==> config.mk <==
export PLATFORM = ihp-sg13g2
export DESIGN_NAME = uart_rx
export DESIGN_NICKNAME = d
export VERILOG_FILES = /design/src/rtl/uart_rx.sv
export SDC_FILE = /design/constraint.sdc
export NUM_CORES = 1
export LEC_CHECK = 0
export BUFFER_PORTS_ARGS = -buffer_cell sg13g2_buf_2
export CAP_MARGIN = 20
export CORE_MARGIN = 18
export CORE_UTILIZATION = 45
export CTS_BUF_LIST = sg13g2_buf_4
export DETAILED_ROUTE_END_ITERATION = 10
export PLACE_DENSITY = 0.64
export SETUP_SLACK_MARGIN = 0.15
export SYNTH_ARGS = -nofsm -noshare
export SYNTH_HDL_FRONTEND = slang
export SYNTH_SLANG_ARGS = --single-unit
==> constraint.sdc <==
create_clock -name clk -period 3.6 [get_ports clk]
set_input_delay 0 -clock clk [delete_from_list [all_inputs] [get_ports clk]]
set_output_delay 0 -clock clk [all_outputs]
set_load 0.05 [all_outputs]
==> src/rtl/uart_rx.sv <==
// uart_rx: UART receiver that deserialises 8-bit frames and writes each byte into a memory ring.
// Build option: define UART_RX_PARITY_EN for an even-parity bit between the data and stop bits.
module uart_rx #(
   parameter int unsigned M_WIDTH     = 32,
   parameter logic [15:0] DEFAULT_DIV = 16'd868,
   parameter logic [1:0]  MEM_ACC_8   = 2'b00
) (
   input  logic               clk,
   input  logic               rst,
   input  logic               reg_req,
   input  logic               reg_we,
   input  logic [1:0]         reg_select,
   input  logic [M_WIDTH-1:0] reg_data_in,
   output logic [M_WIDTH-1:0] reg_data_out,
   output logic               reg_ready,
   output logic               rx_mem_req,
   output logic [M_WIDTH-1:0] rx_mem_addr,
   output logic [1:0]         rx_mem_width,
   output logic [M_WIDTH-1:0] rx_mem_data_out,
   input  logic               rx_mem_ready,
   input  logic               rx
);
   typedef enum logic [2:0] {StIdle, StStart, StData, StParity, StStop, StWaitHigh} state_e;

   state_e             state_q, state_d;
   logic               sync1_q, rxs_q, rxs_prev_q;
   logic [15:0]        cnt_q, cnt_d;
   logic [2:0]         bit_q, bit_d;
   logic [7:0]         shift_q, shift_d;
   logic               par_bad_q, par_bad_d;
   logic               en_q, en_d;
   logic [15:0]        div_q, div_d, buf_len_q, buf_len_d, wr_idx_q, wr_idx_d;
   logic [M_WIDTH-1:0] buf_addr_q, buf_addr_d, mem_addr_q, mem_addr_d, rdata_q, rdata_d;
   logic [7:0]         mem_byte_q, mem_byte_d;
   logic               pending_q, pending_d, ready_q, ready_d;
   logic               overrun_q, overrun_d, frame_err_q, frame_err_d;
   logic               parity_err_q, parity_err_d;

   logic               reg_acc, wr_ctrl, wr_addr, wr_len, wr_status;
   logic [M_WIDTH-1:0] rd_word;
   logic [15:0]        div_eff, idx_inc;
   logic               cnt_exp, mem_hs, byte_done, frame_set, parity_set, overrun_set;

   // Register decode; a held request is accepted only every other cycle.
   always_comb begin
      reg_acc   = reg_req & ~ready_q;
      wr_ctrl   = reg_acc & reg_we & (reg_select == 2'd0);
      wr_addr   = reg_acc & reg_we & (reg_select == 2'd1);
      wr_len    = reg_acc & reg_we & (reg_select == 2'd2);
      wr_status = reg_acc & reg_we & (reg_select == 2'd3);
      rd_word   = '0;
      unique case (reg_select)
         2'd0: begin
            rd_word[31:16] = div_q;
            rd_word[0]     = en_q;
         end
         2'd1: rd_word = buf_addr_q;
         2'd2: rd_word[15:0] = buf_len_q;
         default: begin
            rd_word[15:0] = wr_idx_q;
            rd_word[16]   = overrun_q;
            rd_word[17]   = frame_err_q;
            rd_word[18]   = pending_q;
            rd_word[19]   = parity_err_q;
         end
      endcase
      rdata_d    = (reg_acc & ~reg_we) ? rd_word : '0;
      ready_d    = reg_acc;
      en_d       = wr_ctrl ? reg_data_in[0] : en_q;
      div_d      = wr_ctrl ? reg_data_in[31:16] : div_q;
      buf_addr_d = wr_addr ? reg_data_in : buf_addr_q;
      buf_len_d  = wr_len ? reg_data_in[15:0] : buf_len_q;
   end

   // Receive FSM
   always_comb begin
      div_eff    = (div_q < 16'd4) ? 16'd4 : div_q;
      cnt_exp    = (cnt_q <= 16'd1);
      state_d    = state_q;
      cnt_d      = cnt_exp ? cnt_q : cnt_q - 16'd1;
      bit_d      = bit_q;
      shift_d    = shift_q;
      par_bad_d  = par_bad_q;
      byte_done  = 1'b0;
      frame_set  = 1'b0;
      parity_set = 1'b0;
      if (!en_q) begin
         state_d = StIdle;
      end else begin
         unique case (state_q)
            StIdle: begin
               if (rxs_prev_q & ~rxs_q) begin
                  state_d = StStart;
                  cnt_d   = div_eff >> 1;
               end
            end
            StStart: begin
               if (cnt_exp) begin
                  state_d   = rxs_q ? StIdle : StData;
                  cnt_d     = div_eff;
                  bit_d     = 3'd0;
                  par_bad_d = 1'b0;
               end
            end
            StData: begin
               if (cnt_exp) begin
                  shift_d = {rxs_q, shift_q[7:1]};
                  cnt_d   = div_eff;
                  bit_d   = bit_q + 3'd1;
                  if (bit_q == 3'd7) begin
`ifdef UART_RX_PARITY_EN
                     state_d = StParity;
`else
                     state_d = StStop;
`endif
                  end
               end
            end
`ifdef UART_RX_PARITY_EN
            StParity: begin
               if (cnt_exp) begin
                  par_bad_d  = (^shift_q) ^ rxs_q;
                  parity_set = (^shift_q) ^ rxs_q;
                  cnt_d      = div_eff;
                  state_d    = StStop;
               end
            end
`endif
            StStop: begin
               if (cnt_exp) begin
                  if (rxs_q) begin
                     byte_done = ~par_bad_q;
                     state_d   = StIdle;
                  end else begin
                     frame_set = 1'b1;
                     state_d   = StWaitHigh;
                  end
               end
            end
            StWaitHigh: begin
               if (rxs_q) state_d = StIdle;
            end
            default: state_d = StIdle;
         endcase
      end
   end

   // Holding register and ring index
   always_comb begin
      mem_hs      = pending_q & rx_mem_ready;
      idx_inc     = wr_idx_q + 16'd1;
      pending_d   = pending_q;
      mem_addr_d  = mem_addr_q;
      mem_byte_d  = mem_byte_q;
      wr_idx_d    = wr_idx_q;
      overrun_set = 1'b0;
      if (mem_hs) begin
         pending_d = 1'b0;
         wr_idx_d  = (idx_inc == buf_len_q) ? 16'd0 : idx_inc;
      end
      if (byte_done && (buf_len_q != 16'd0)) begin
         if (pending_q && !mem_hs) begin
            overrun_set = 1'b1;
         end else begin
            pending_d  = 1'b1;
            mem_byte_d = shift_q;
            mem_addr_d = buf_addr_q + {{(M_WIDTH-16){1'b0}}, wr_idx_d};
         end
      end
      if (wr_addr) wr_idx_d = '0;
      // A flag being set wins over a coincident write-1-clear.
      overrun_d    = (overrun_q & ~(wr_status & reg_data_in[16])) | overrun_set;
      frame_err_d  = (frame_err_q & ~(wr_status & reg_data_in[17])) | frame_set;
      parity_err_d = (parity_err_q & ~(wr_status & reg_data_in[19])) | parity_set;
   end

   always_ff @(posedge clk or negedge rst) begin
      if (!rst) begin
         state_q      <= StIdle;
         sync1_q      <= 1'b1;
         rxs_q        <= 1'b1;
         rxs_prev_q   <= 1'b1;
         cnt_q        <= '0;
         bit_q        <= '0;
         shift_q      <= '0;
         par_bad_q    <= 1'b0;
         en_q         <= 1'b0;
         div_q        <= DEFAULT_DIV;
         buf_addr_q   <= '0;
         buf_len_q    <= '0;
         wr_idx_q     <= '0;
         mem_addr_q   <= '0;
         mem_byte_q   <= '0;
         pending_q    <= 1'b0;
         rdata_q      <= '0;
         ready_q      <= 1'b0;
         overrun_q    <= 1'b0;
         frame_err_q  <= 1'b0;
         parity_err_q <= 1'b0;
      end else begin
         state_q      <= state_d;
         sync1_q      <= rx;
         rxs_q        <= sync1_q;
         rxs_prev_q   <= rxs_q;
         cnt_q        <= cnt_d;
         bit_q        <= bit_d;
         shift_q      <= shift_d;
         par_bad_q    <= par_bad_d;
         en_q         <= en_d;
         div_q        <= div_d;
         buf_addr_q   <= buf_addr_d;
         buf_len_q    <= buf_len_d;
         wr_idx_q     <= wr_idx_d;
         mem_addr_q   <= mem_addr_d;
         mem_byte_q   <= mem_byte_d;
         pending_q    <= pending_d;
         rdata_q      <= rdata_d;
         ready_q      <= ready_d;
         overrun_q    <= overrun_d;
         frame_err_q  <= frame_err_d;
         parity_err_q <= parity_err_d;
      end
   end

   assign reg_data_out    = rdata_q;
   assign reg_ready       = ready_q;
   assign rx_mem_req      = pending_q;
   assign rx_mem_addr     = mem_addr_q;
   assign rx_mem_width    = MEM_ACC_8;
   assign rx_mem_data_out = {{(M_WIDTH-8){1'b0}}, mem_byte_q};
endmodule

==> summary by stage, run 1 <==
Finish
Leaving out fill and tap cells, the most frequent cells in the layout are sg13g2_dfrbpq_1, sg13g2_o21ai_1, sg13g2_buf_2. The layout has 2,548 filler cells. Leaving out fill and tap cells, the most frequent cell in the layout is sg13g2_dfrbpq_1. Cells with a size suffix above 1 make up 12.2% of the layout. For this run, the post-layout net count is 1,477. The filler-free cell count of the finished design is about 1,400. Compared with the post-synthesis result, the final layout area differs by 11.3%. The number of inserted diodes is 0.

Clock network
TritonCTS built the clock tree. The total number of clock tree sinks is 191. Clock-pin slew was measured on the worst setup and hold paths at about 0.050 ns. The worst-skew pair later-pin latency is 0.40 ns. Clock tree synthesis selected as its root buffer the cell sg13g2_buf_4. The clock tree synthesis step divided the H-tree into 5 levels. The maximum clock insertion buffer count is 3.

The clock buffer count from CTS is ~50.

Timing
Setup repair after global routing left no endpoint under its margin. The share of the cycle needed by the critical path after routing is between 80% and 90%. The count of final max-slew check failures came to 0.

The slack of the critical path is 0.373 ns. The max-fanout violation count is 1. The total negative setup slack is 0 ns. At the pin with the least slew margin, the transition time is 0.441 ns.

Setup violations remaining at the end of the flow were counted as 0. The shortest clock period the worst path allows after layout is between 3 and 4 ns. The maximum clock skew at final layout is 0.0163 ns. The final count of hold timing violations came to 0. The worst pin sits at a relative slew slack of roughly 80%.

The fmax is between 300 and 400 MHz.

Critical path
The endpoint type of the worst setup path is a register. Traced cell by cell, the critical path runs through nand3_1 -> buf_1 -> nor4_1 -> xnor2_1 -> a221oi_1 -> and4_2 -> buf_1 -> a22oi_1 -> a21o_2 -> and4_1 -> nor4_2 -> a21o_1 -> buf_1 -> or4_1 -> nand3_1. The register-to-register path setup slack is 0.37 ns.

The cell type with the highest occurrence count on the critical path is sg13g2_buf_1. The category of the worst setup path launch point is a register. The worst register-to-register path begins at wr_idx_q[8]$_DFF_PN0_. The data arrival time of the worst path is 3.50 ns.

Along the worst path, the maximum fanout reaches 8. Counting cells, the worst reg-to-reg path comes to 15. The delay of the slowest critical-path stage is 0.32 ns. The capturing point of the worst reg2reg path is rx_mem_addr[28]$_DFFE_PN0P_. Data on the critical path is required at its endpoint by 3.87 ns. The kind of critical path is register to register. Among all stages on the critical path, the largest delay is contributed by sg13g2_dfrbpq_1.

Floorplan
The flow inserted 0 tap cells. The I/O pin count is 140. The die outline height is 245 um. The initial utilization of the core area, before any placement, comes to 45.5%. The core area is about 43,000 um2.

The number of rows created at floorplan is 55. The full die area is 60,300 um2. The die span in x is approximately 250 um.

Yosys
The distinct cell type count of the synthesized netlist is 38. The commonest register cell after synthesis is sg13g2_dfrbpq_1. The register area share after synthesis is between 40% and 50%. The mapped cell area is around 20,000 um2. Summed over its instances, the top area cell type makes up 47.4% of the synthesized netlist area. For this run, the number of Yosys warnings is 1. The post-synthesis cell count is 1,220. Averaged over all synthesized cells, the footprint is 16.2 um2. The number of register bits inferred by synthesis is 191.

The biggest area contributor in the post-synthesis netlist is sg13g2_dfrbpq_1. Yosys attributes the largest share of cell area to sg13g2_dfrbpq_1, sg13g2_mux2_1, sg13g2_o21ai_1, sg13g2_nand2_1, sg13g2_buf_1.

Power
The total power draw is 5.31 mW. For this design the ratio of total power to cell area is 241 nW/um2. The worst-case IR drop observed on VDD is 3510 uV.

The leakage power figure is 1440 nW.

GRT
The number of antenna violations at the first check in global routing is 0. The number of global-route vias before repair is around 9,500. The global routing usage summed across all routing layers is 9.30%. The leftover overflow at the end of global routing is 0. The first-pass GRT wire length is 66,400 um. The largest net degree at the start of global routing is 17.

Routing
The number of vias per cell after detailed routing is 6.56. In this run the remaining antenna-violating nets after routing total 0. Before antenna repair, the detailed router went through 5 iterations. After detailed routing, the number of remaining DRC violations is 0. Dividing the detail-routed wire length by the instance count gives 30.0 um. The final routed wirelength across all metal layers is around 43,000 um.

For this block, the via count after detailed routing is 9,420. For this block, the initial DRC count from the detailed router was around 590.

Place
In this run the tool buffered the top-level ports with 113 buffer cells. The half-perimeter wire length of the detailed placement result is 33,800 um. The total instance count after detailed placement is 1,341. The post-placement worst setup slack is a little under 0.3 ns. The congestion estimate from routability-driven global placement came to 0.529.

Worst hold path
The worst hold path terminates at sync1_q$_DFF_PN1_. The worst hold path begins at rx. The worst hold path passes through 3 cells. The worst min-delay path class is input pin to register.

Flow run
The tool flagged a number of max-cap violations equal to 0.

Status
The flow ran to the end, but the final reports show violations. The checks that failed: max-fanout violations.
[final cells by class]
| cell class | count | area, um2 | area share (%) |
|---|---|---|---|
| clock buffer | 49 | 711 | 3.24 |
| clock inverter | 1 | 5.44 | 0.0248 |
| inverter | 46 | 250 | 1.14 |
| multi-input combinational | 852 | 8910 | 40.6 |
| sequential | 191 | 9360 | 42.6 |
| tie | 26 | 189 | 0.859 |
| timing repair buffer | 271 | 2550 | 11.6 |
[repair_timing]
action,4_1_cts,5_1_grt
setup endpoints to repair,0,9
hold endpoints to repair,88,0
setup buffers,0,5
hold buffers,40,0
resized for setup,0,0
[registers in the layout, indices dropped and copies added (netlist names), 3 cells and up]
signal        flops
reg_data_out     32
rx_mem_addr      32
shift_q           8
state_q           3
wr_idx_q         16
div_q            16
cnt_q            16
buf_len_q        16
bit_q             3
mem_byte_q        8
buf_addr_q       32
[per-layer routing]
layer	wire length [um]	GRT usage (%)	part of all wire, %	vias up
Metal3	18300	13.9	43	260
Metal5	18	0	0.042	-
Metal1	-	-	-	4774
Metal2	23200	24.2	54	4384
Metal4	1480	0.165	3.4	2
[power by group]
part           internal, mW  switching, mW  total (mW)
clock network         0.499          0.505        1.01
registers              3.22          0.229        3.45
logic                 0.373          0.472       0.845
total                  4.10           1.21        5.31
[worst max-delay path, delay by kind of cell, from the launching register on]
family	cells	cell delay, ns
compound gates	4	0.74
xor+xnor	1	0.15
buf+inv	3	0.48
flops	1	0.32
simple gates	7	1.40
[how the worst max path moves through the flow]
| stage | start | end | slack (ns) | cells after the start |
|---|---|---|---|---|
| after detailed placement | wr_idx_q[5]$_DFF_PN0_ | rx_mem_addr[28]$_DFFE_PN0P_ | 0.29 | 14 |
| after global placement | wr_idx_q[5]$_DFF_PN0_ | rx_mem_addr[28]$_DFFE_PN0P_ | 0.45 | 16 |
| after floorplan | wr_idx_q[6]$_DFF_PN0_ | rx_mem_addr[29]$_DFFE_PN0P_ | 0.98 | 19 |
| final | wr_idx_q[8]$_DFF_PN0_ | rx_mem_addr[28]$_DFFE_PN0P_ | 0.37 | 15 |
| after global routing | wr_idx_q[7]$_DFF_PN0_ | rx_mem_addr[23]$_DFFE_PN0P_ | 0.17 | 16 |
| after CTS | wr_idx_q[5]$_DFF_PN0_ | rx_mem_addr[28]$_DFFE_PN0P_ | 0.26 | 14 |
[cell usage after synthesis, types with 17 or more instances]
master and instances:
sg13g2_nand2_1 114, sg13g2_xor2_1 17, sg13g2_dfrbpq_1 191, sg13g2_or4_1 17, sg13g2_and2_1 29, sg13g2_nor2_1 91, sg13g2_o21ai_1 117, sg13g2_buf_1 105
sg13g2_nand2b_1 19, sg13g2_xnor2_1 49, sg13g2_nor2b_1 25, sg13g2_a21oi_1 65, sg13g2_inv_1 46, sg13g2_nand3_1 43, sg13g2_nor4_1 25, sg13g2_nor3_1 29
sg13g2_nand4_1 24, sg13g2_a22oi_1 54, sg13g2_mux2_1 69
[cell families (layout without fill, tap and decap cells)]
logic type,after synthesis,in the layout,share of synthesized area (%)
XOR/XNOR,66,66,4.85
AND/OR/NAND/NOR,452,452,20.5
buffers and inverters,176,367,7.44
multiplexers,70,70,6.53
AO/OA/AOI/OAI,264,264,13.3
flip-flops,191,191,47.4
other,1,26,0.0368
[through the flow]
stage / cell area (um2) / hold slack (ns) / util [%]
global placement: 20600 / 0.111 / 47.4
CTS: 21900 / 0.0647 / 50.5
detailed placement: 20600 / 0.111 / 47.4
global route: 22000 / 0.0394 / 50.6
finish: 22000 / 0.0821 / 50.6
floorplan: 19900 / 0.0508 / -
(Power assumes the default switching activity.)
==> inputs of run 2 (changes only) <==
--- a/config.mk
+++ b/config.mk
@@ -5,6 +5,7 @@
 export SDC_FILE = /design/constraint.sdc
 export NUM_CORES = 1
 export LEC_CHECK = 0
+export ABC_CLOCK_PERIOD_IN_PS = 4000
 export BUFFER_PORTS_ARGS = -buffer_cell sg13g2_buf_2
 export CAP_MARGIN = 20
 export CORE_MARGIN = 18
==> constraint.sdc (replaced) <==
create_clock -name clk -period 4 [get_ports clk]
set_input_delay 0 -clock clk [delete_from_list [all_inputs] [get_ports clk]]
set_output_delay 0 -clock clk [all_outputs]
set_load 0.05 [all_outputs]
==> run 2 against run 1 <==
- the run still ends with max-fanout violations unresolved
- global-route usage decreased by 0.084 points
- routed wire length decreased by 0.57%
- register-to-register slack improved by 0.10 ns
- flip-flop and latch count is the same
- setup slack improved by 0.10 ns
- non-clock buffer count is 3 higher
- via count is 0.14% higher
- critical endpoint is now rx_mem_addr[29]$_DFFE_PN0P_
- highest routed layer is now Metal4
==> summary by stage, run 2 (synthesis gave the netlist of run 1 again) <==
Status
The run finished, with violations left. The checks that failed: max-fanout violations.

Power
Net switching is 22.8% of the power. The clock power share is a little under a fifth. The total power divided by cell area is about 220 nW/um2.

The leakage power figure is 1450 nW. The net load switching power is 1.09 mW. In this run, flip-flops and latches consume 65.0% of the power. Internal power comes to 3.69 mW. In this run, the combinational gates consume 16.0% of the power.

The peak supply drop is 3600 uV.

Critical path
The category of the worst setup path launch point is a register. The reg-to-reg startpoint is wr_idx_q[3]$_DFF_PN0_. Along the worst path, the maximum fanout reaches 8. The kind of critical path is register to register. In this run the worst setup path begins at wr_idx_q[3]$_DFF_PN0_. Data on the critical path is required at its endpoint by 4.28 ns. The data arrival time of the worst path is 3.80 ns. The endpoint type of the worst setup path is a register.

Routing
In this run the remaining antenna-violating nets after routing total 0. The first-pass iteration count of the detailed router is 4. For this run, design rule violations remaining after detail routing come to 0. Using the TritonRoute via totals, the vias-per-cell ratio works out to 6.56.

The final routed wirelength across all metal layers is 42,800 um. The DRC violation total after the first TritonRoute iteration is just over 500. The total number of vias is 9,433. After detailed routing, the average wire length per cell comes to 29.8 um.

Floorplan
The number of rows created at floorplan is 55. The I/O pin count is 140. Across the placement rows, the number of tap cells is 0. The die is 245 um tall. The die is 245 um wide.

For this configuration, the core starts out at a cell density of a little under half. The core area is 43,400 um2. The full die area is 60,300 um2.

Clock network
The CTS tree is built. The clock buffer count from CTS is 49. Clock-pin slew was measured on the worst setup and hold paths at 0.05 ns. The maximum clock insertion buffer count is 3. The worst-skew pair later-pin latency is about 0.4 ns. The root buffer selected by CTS is sg13g2_buf_4. The H-tree level count is 5. The clock drives 191 sinks.

Worst hold path
The worst min-delay path class is input pin to register. The hold path startpoint is rx.

Place
In this run the tool buffered the top-level ports with 113 buffer cells. Timing analysis after detailed placement gives a worst setup slack of 0.522 ns. Detailed placement finished with a half-perimeter wire length of 33,500 um. The placer congestion estimate is 0.529.

Timing
The final count of hold timing violations came to 0. Between clock sinks in the finished design, the worst skew comes to 0.0125 ns. After layout, the worst path uses 88.1% of the clock period.

The fmax is 284 MHz. Setup violations remaining at the end of the flow were counted as 0. The relative slew slack is 81.8%. Setup repair after global routing left no endpoint under its margin. At the pin with the least slew margin, the transition time is between 0.4 and 0.5 ns. The max-fanout violation count is 1. The tightest hold path in the finished design has a slack of 0.0712 ns. Subtracting the final worst setup slack from the clock period gives 3.52 ns. The count of final max-slew check failures was 0.

The total negative setup slack is 0 ns. The slack of the critical path is 0.476 ns.

GRT
The largest net degree at the start of global routing is 17. Global routing consumed, over all layers together, 9.22% of the routing resources. The number of global-route vias before repair came to 9,389. The number of antenna violations at the first check in global routing is 0.

The first global-routing pass estimated 65,400 um of wire. Global routing finished with a remaining overflow of 0.

Finish
In the layout the commonest cells are sg13g2_dfrbpq_1, sg13g2_o21ai_1, sg13g2_buf_1. Summing all multi-input logic gate instances after layout gives just under 9000 um2. In the final layout, the share of cells above drive strength 1 is 12.0%. After filler insertion, the fill cell instance count of the layout stands at 2,477.

In the final layout, flip-flops and latches occupy 9360 um2. The commonest non-fill, non-tap cell in the layout is sg13g2_dfrbpq_1. The net count of the finished layout is 1,480.

The synthesis-to-layout area growth is 11.6%. The repair_antennas step left the layout with diodes totalling 0.

Flow run
Across the run, the number of max-cap violations was 0.
run 2: changes by cell type in the layout (fill, tap and decap cells not counted):
| cell | change |
|---|---|
| sg13g2_dlygate4sd3_1 | +5 |
| sg13g2_buf_2 | -3 |
| sg13g2_buf_1 | +1 |
| sg13g2_nor4_1 | -1 |
| sg13g2_nor4_2 | +1 |
run 2: final cells by class:
cell class	instances	area share (%)
clock inverters	1	0.0247
inverters	46	1.14
repair buffers	274	11.8
multi-input cells	852	40.5
flip-flops and latches	191	42.4
tie cells	26	0.856
clock buffers	49	3.23
run 2: power by group through the flow:
stage	registers (mW)	logic [mW]	clock network, mW
2_1_floorplan	3.05	0.574	0
3_3_place_gp	3.14	0.715	0
3_5_place_dp	3.14	0.729	0
4_1_cts	3.11	0.761	0.921
5_1_grt	3.13	0.845	1.00
6_report	3.11	0.765	0.912
run 2: path summary, 6_finish.rpt:
check | cells past startpoint | end | slack (ns)
min reg2reg | 0 | rxs_q$_DFF_PN1_ | 0.20
max in group asynchronous | 7 | buf_addr_q[28]$_DFFE_PN0P_ | 2.56
max reg2reg | 15 | rx_mem_addr[29]$_DFFE_PN0P_ | 0.48
max | 15 | rx_mem_addr[29]$_DFFE_PN0P_ | 0.48
min | 3 | sync1_q$_DFF_PN1_ | 0.07
min in group asynchronous | 2 | rx_mem_addr[3]$_DFFE_PN0P_ | 0.24
run 2: critical path, cell delays in order, from the launching register on:
cell and delay [ns]:
sg13g2_dfrbpq_1 0.26, sg13g2_nand4_1 0.42, sg13g2_nor4_2 0.31, sg13g2_buf_1 0.19, sg13g2_nand4_1 0.13, sg13g2_nand4_1 0.10
sg13g2_and4_2 0.25, sg13g2_buf_1 0.18, sg13g2_a22oi_1 0.19, sg13g2_or4_1 0.28, sg13g2_and4_1 0.15, sg13g2_nor4_2 0.27
sg13g2_a21o_1 0.28, sg13g2_buf_1 0.19, sg13g2_or4_1 0.13, sg13g2_nand3_1 0.07
run 2: per-layer routing:
metal	wire [um]	share of wire, %	global-route usage [%]
Metal5	0	0	0
Metal3	18700	44	14.4
Metal2	22800	53	23.3
Metal4	1420	3.3	0.158
run 2: timing repair:
item,CTS,global route
hold buffers,45,0
endpoints found under the setup margin,0,8
resized for setup,0,1
hold endpoints to repair,86,0
setup buffers,0,4
run 2: through the flow:
stage               utilization [%]  std cells  cell area (um2)  power [mW]
floorplan                         -       1245            19900        3.63
global placement               47.3       1340            20500        3.85
detailed placement             47.3       1340            20500        3.87
CTS                            50.7       1435            22000        4.79
global route                   50.8       1439            22000        4.98
finish                         50.8       1439            22000        4.78
==> inputs of run 3 (changes only) <==
--- a/config.mk
+++ b/config.mk
@@ -5,14 +5,16 @@
 export SDC_FILE = /design/constraint.sdc
 export NUM_CORES = 1
 export LEC_CHECK = 0
+export ABC_AREA = 1
 export ABC_CLOCK_PERIOD_IN_PS = 4000
 export BUFFER_PORTS_ARGS = -buffer_cell sg13g2_buf_2
 export CAP_MARGIN = 20
 export CORE_MARGIN = 18
 export CORE_UTILIZATION = 45
 export CTS_BUF_LIST = sg13g2_buf_4
+export CTS_CLUSTER_SIZE = 7
 export DETAILED_ROUTE_END_ITERATION = 10
-export PLACE_DENSITY = 0.64
+export PLACE_DENSITY = 0.65
 export SETUP_SLACK_MARGIN = 0.15
 export SYNTH_ARGS = -nofsm -noshare
 export SYNTH_HDL_FRONTEND = slang
==> run 3 against run 2 <==
- the run still ends with max-fanout violations unresolved
- total power is 2.9% higher
- global-route usage is 0.40 points lower
- register-to-register slack lost 0.15 ns
- sequential power is essentially flat
- synthesized area is 11% lower
- flip-flop and latch count did not move
- cell area decreased by 6.2%
- routed wire length fell by 12%
- clock skew is 0.0023 ns lower
- critical endpoint is now rx_mem_addr[2]$_DFFE_PN0P_
- highest routed layer unchanged
==> summary by stage, run 3 <==
Status
The flow ran to the end, but the final reports show violations. The checks that failed: max-fanout violations.

Critical path
Of all nets on the critical path, the largest fanout is 8. The category of the worst setup path launch point is a register. The required time of the worst setup path is about 4.3 ns. The delay of the slowest critical-path stage is approximately 0.20 ns. The data arrival time of the worst path is 3.95 ns. Counting cells, the worst reg-to-reg path comes to 40. The endpoint type of the worst setup path is a register. The worst register-to-register path ends at rx_mem_addr[2]$_DFFE_PN0P_. The cell type with the highest occurrence count on the critical path is sg13g2_buf_1. The register-to-register path setup slack is 0.32 ns. The kind of critical path is register to register. The reg-to-reg startpoint is wr_idx_q[2]$_DFF_PN0_. For this design, the slowest cell found on the critical path is sg13g2_dfrbpq_2.

Floorplan
The die covers 54,800 um2. The die span in x is 234 um. The number of rows created at floorplan is 52.

The die outline height is 234 um. The total number of tap cells is 0. The core area is between 30,000 and 40,000 um2. For this design the top-level I/O count stands at 140. Once the floorplan was initialized, standard cells occupied a little under half of the core.

Finish
The synthesis-to-layout area growth is 17.0%. The library cell used most frequently in the layout, excluding fill and tap cells, is sg13g2_nand2_1. The filler-free cell count of the finished design is between 1,000 and 1,500. The share of cells above drive strength 1 is between 10% and 20%. Summing all multi-input logic gate instances after layout gives 6960 um2. In the layout the commonest cells are sg13g2_nand2_1, sg13g2_dfrbpq_1, sg13g2_buf_1. The number of inserted diodes is 0. Counting the fill cells in the layout gives 2,210. The net count of the finished layout is around 1,500. In the final layout, flip-flops and latches occupy 9360 um2.

Worst hold path
The worst hold path terminates at sync1_q$_DFF_PN1_. The number of instances on the worst hold path is 3. The hold path startpoint is rx.

The worst min-delay path class is input pin to register.

Routing
The total length of routed Metal4 wires is 1210 um. After detailed routing, the number of vias per cell comes to just under 6. The first-pass iteration count of the detailed router is 5. The Metal2 wire length is 20,000 um.

The total length of routed Metal3 wires is 16,300 um. The antenna violation net count after detailed routing is 0. The total number of vias is 8,510. The final routed wirelength across all metal layers is 37,500 um. For this block, the initial DRC count from the detailed router was 467. The remaining routing DRC violations is 0. Dividing the detail-routed wire length by the instance count gives 25.7 um.

Yosys
Counting instances in the post-synthesis netlist gives the leading cell types as sg13g2_nand2_1, sg13g2_dfrbpq_1, sg13g2_nor2_1. The register area share after synthesis is 53.0%. Among all flip-flop cells after synthesis, the most frequent one is sg13g2_dfrbpq_1. The mean cell area of the mapped netlist is 15.1 um2.

After synthesis the netlist holds a flip-flop and latch count of between 150 and 200. The library cell with the largest summed area after synthesis is sg13g2_dfrbpq_1. Sorting the synthesized cells by area gives the leading types as sg13g2_dfrbpq_1, sg13g2_nand2_1, sg13g2_nor2_1, sg13g2_a21oi_1, sg13g2_o21ai_1. The mapped cell area is approximately 18,000 um2.

Summed over its instances, the top area cell type makes up around 53% of the synthesized netlist area. Synthesis produced 1,171 cells. The distinct cell type count of the synthesized netlist is 28.

The number of warnings reported in the yosys synthesis log is 1. In the post-synthesis netlist, the cell with the most instances is sg13g2_nand2_1.

Clock network
The cell sitting at the root of the clock tree is a sg13g2_buf_4. The H-tree level count is 5. The clock reaches the later pin of the worst-skew pair after roughly 0.4 ns.

TritonCTS built the clock tree. The tree built by TritonCTS fans out to 191 sinks. Counting the buffers created by CTS gives 49.

Counting along the longest clock path gives a buffer depth of 3. After clock tree synthesis, the clock-pin slew on the worst setup and hold paths is 0.04 ns.

Timing
The count of final max-slew check failures is 0. Adding up every negative setup slack in the final design gives 0 ns. The transition time at the pin with the least slew margin is 0.418 ns. Between clock sinks in the finished design, the worst skew comes to 0.0101 ns. The final setup violation count is 0.

For the finished layout, the period the worst path requires is between 3 and 4 ns. Setup repair after global routing could not meet its margin everywhere. The final count of hold timing violations is 0.

The max-fanout violation count is 1. The share of the cycle needed by the critical path after routing is 91.9%. In this run the tightest slew margin relative to its limit is 83.3%. Derived from the worst setup path, the maximum achievable clock frequency is 272 MHz.

GRT
The largest net degree at the start of global routing is 17. In the global route stage, overall resource usage came out at 8.81%. The first global-routing pass estimated roughly 57,000 um of wire. The number of antenna violations at the first check in global routing is 0. Summed over all layers, the global routing overflow is 0. The number of global-route vias before repair is 8,443.

Place
The HPWL after detailed placement is 28,900 um. The placer congestion estimate is 0.488. Counting tap cells, the placed design contains a total of approximately 1,300 instances. The count of buffers inserted at the top-level ports is 113.

Power
The leakage power figure is about 1200 nW. Across the VDD grid, the largest voltage drop is 4650 uV. The total power divided by cell area is 238 nW/um2.

Flow run
The number of violations of the max-capacitance limit is 0.
run 3: worst max path at each step:
stage	from	end	cells after the start	slack, ns
finish	wr_idx_q[2]$_DFF_PN0_	rx_mem_addr[2]$_DFFE_PN0P_	40	0.32
global route	wr_idx_q[2]$_DFF_PN0_	rx_mem_addr[2]$_DFFE_PN0P_	41	0.02
CTS	wr_idx_q[1]$_DFF_PN0_	rx_mem_addr[31]$_DFFE_PN0P_	34	0.15
detailed placement	wr_idx_q[1]$_DFF_PN0_	rx_mem_addr[31]$_DFFE_PN0P_	34	0.19
global placement	wr_idx_q[1]$_DFF_PN0_	rx_mem_addr[29]$_DFFE_PN0P_	35	0.34
floorplan	wr_idx_q[1]$_DFF_PN0_	rx_mem_addr[29]$_DFFE_PN0P_	38	0.90
run 3: final cells by class:
type,instances,area share (%)
sequential,191,45.3
multi-input combinational,772,33.7
timing repair buffer,295,13.3
tie,26,0.913
clock buffer,49,3.44
inverter,127,3.34
clock inverter,1,0.0263
run 3: layer usage:
| layer | part of all wire [%] | GRT usage [%] |
|---|---|---|
| Metal2 | 53 | 22.0 |
| Metal3 | 44 | 14.0 |
| Metal4 | 3.2 | 0.111 |
| Metal5 | 0 | 0 |
run 3: cells by family after synthesis:
group / synth area share (%)
compound gates: 11.1
xor+xnor: 2.71
flops: 53.0
buf+inv: 7.69
simple gates: 24.0
other cells: 0.0411
mux: 1.44
run 3: stage by stage:
step | setup slack [ns] | power [mW] | area (um2) | hold WS (ns) | utilization, %
2_1_floorplan | 0.897 | 3.74 | 17800 | 0.0508 | -
3_3_place_gp | 0.336 | 3.98 | 18900 | 0.119 | 48.5
3_5_place_dp | 0.193 | 3.99 | 18900 | 0.109 | 48.5
4_1_cts | 0.155 | 4.91 | 20300 | 0.0582 | 52.1
5_1_grt | 0.0192 | 5.13 | 20700 | 0.0321 | 53.2
6_report | 0.324 | 4.92 | 20700 | 0.0773 | 53.2
run 3: critical path: cells and delay by family, from the launching register on:
| kind | cells | cell delay [ns] |
|---|---|---|
| buffers and inverters | 24 | 1.78 |
| and+or+nand+nor | 12 | 1.20 |
| DFF | 1 | 0.20 |
| xor gates and xnor gates | 2 | 0.18 |
| AOI/OAI and AO/OA | 2 | 0.17 |
run 3: repair_timing:
| action | CTS | global route |
|---|---|---|
| gates resized for setup | 0 | 9 |
| endpoints found under the setup margin | 0 | 18 |
| hold buffers | 41 | 0 |
| endpoints found under the hold margin | 81 | 0 |
| setup buffers | 0 | 52 |
run 3: power by group:
part	total, mW	internal, mW	switching [mW]
logic	0.883	0.352	0.531
registers	3.13	2.96	0.169
clock network	0.908	0.449	0.457
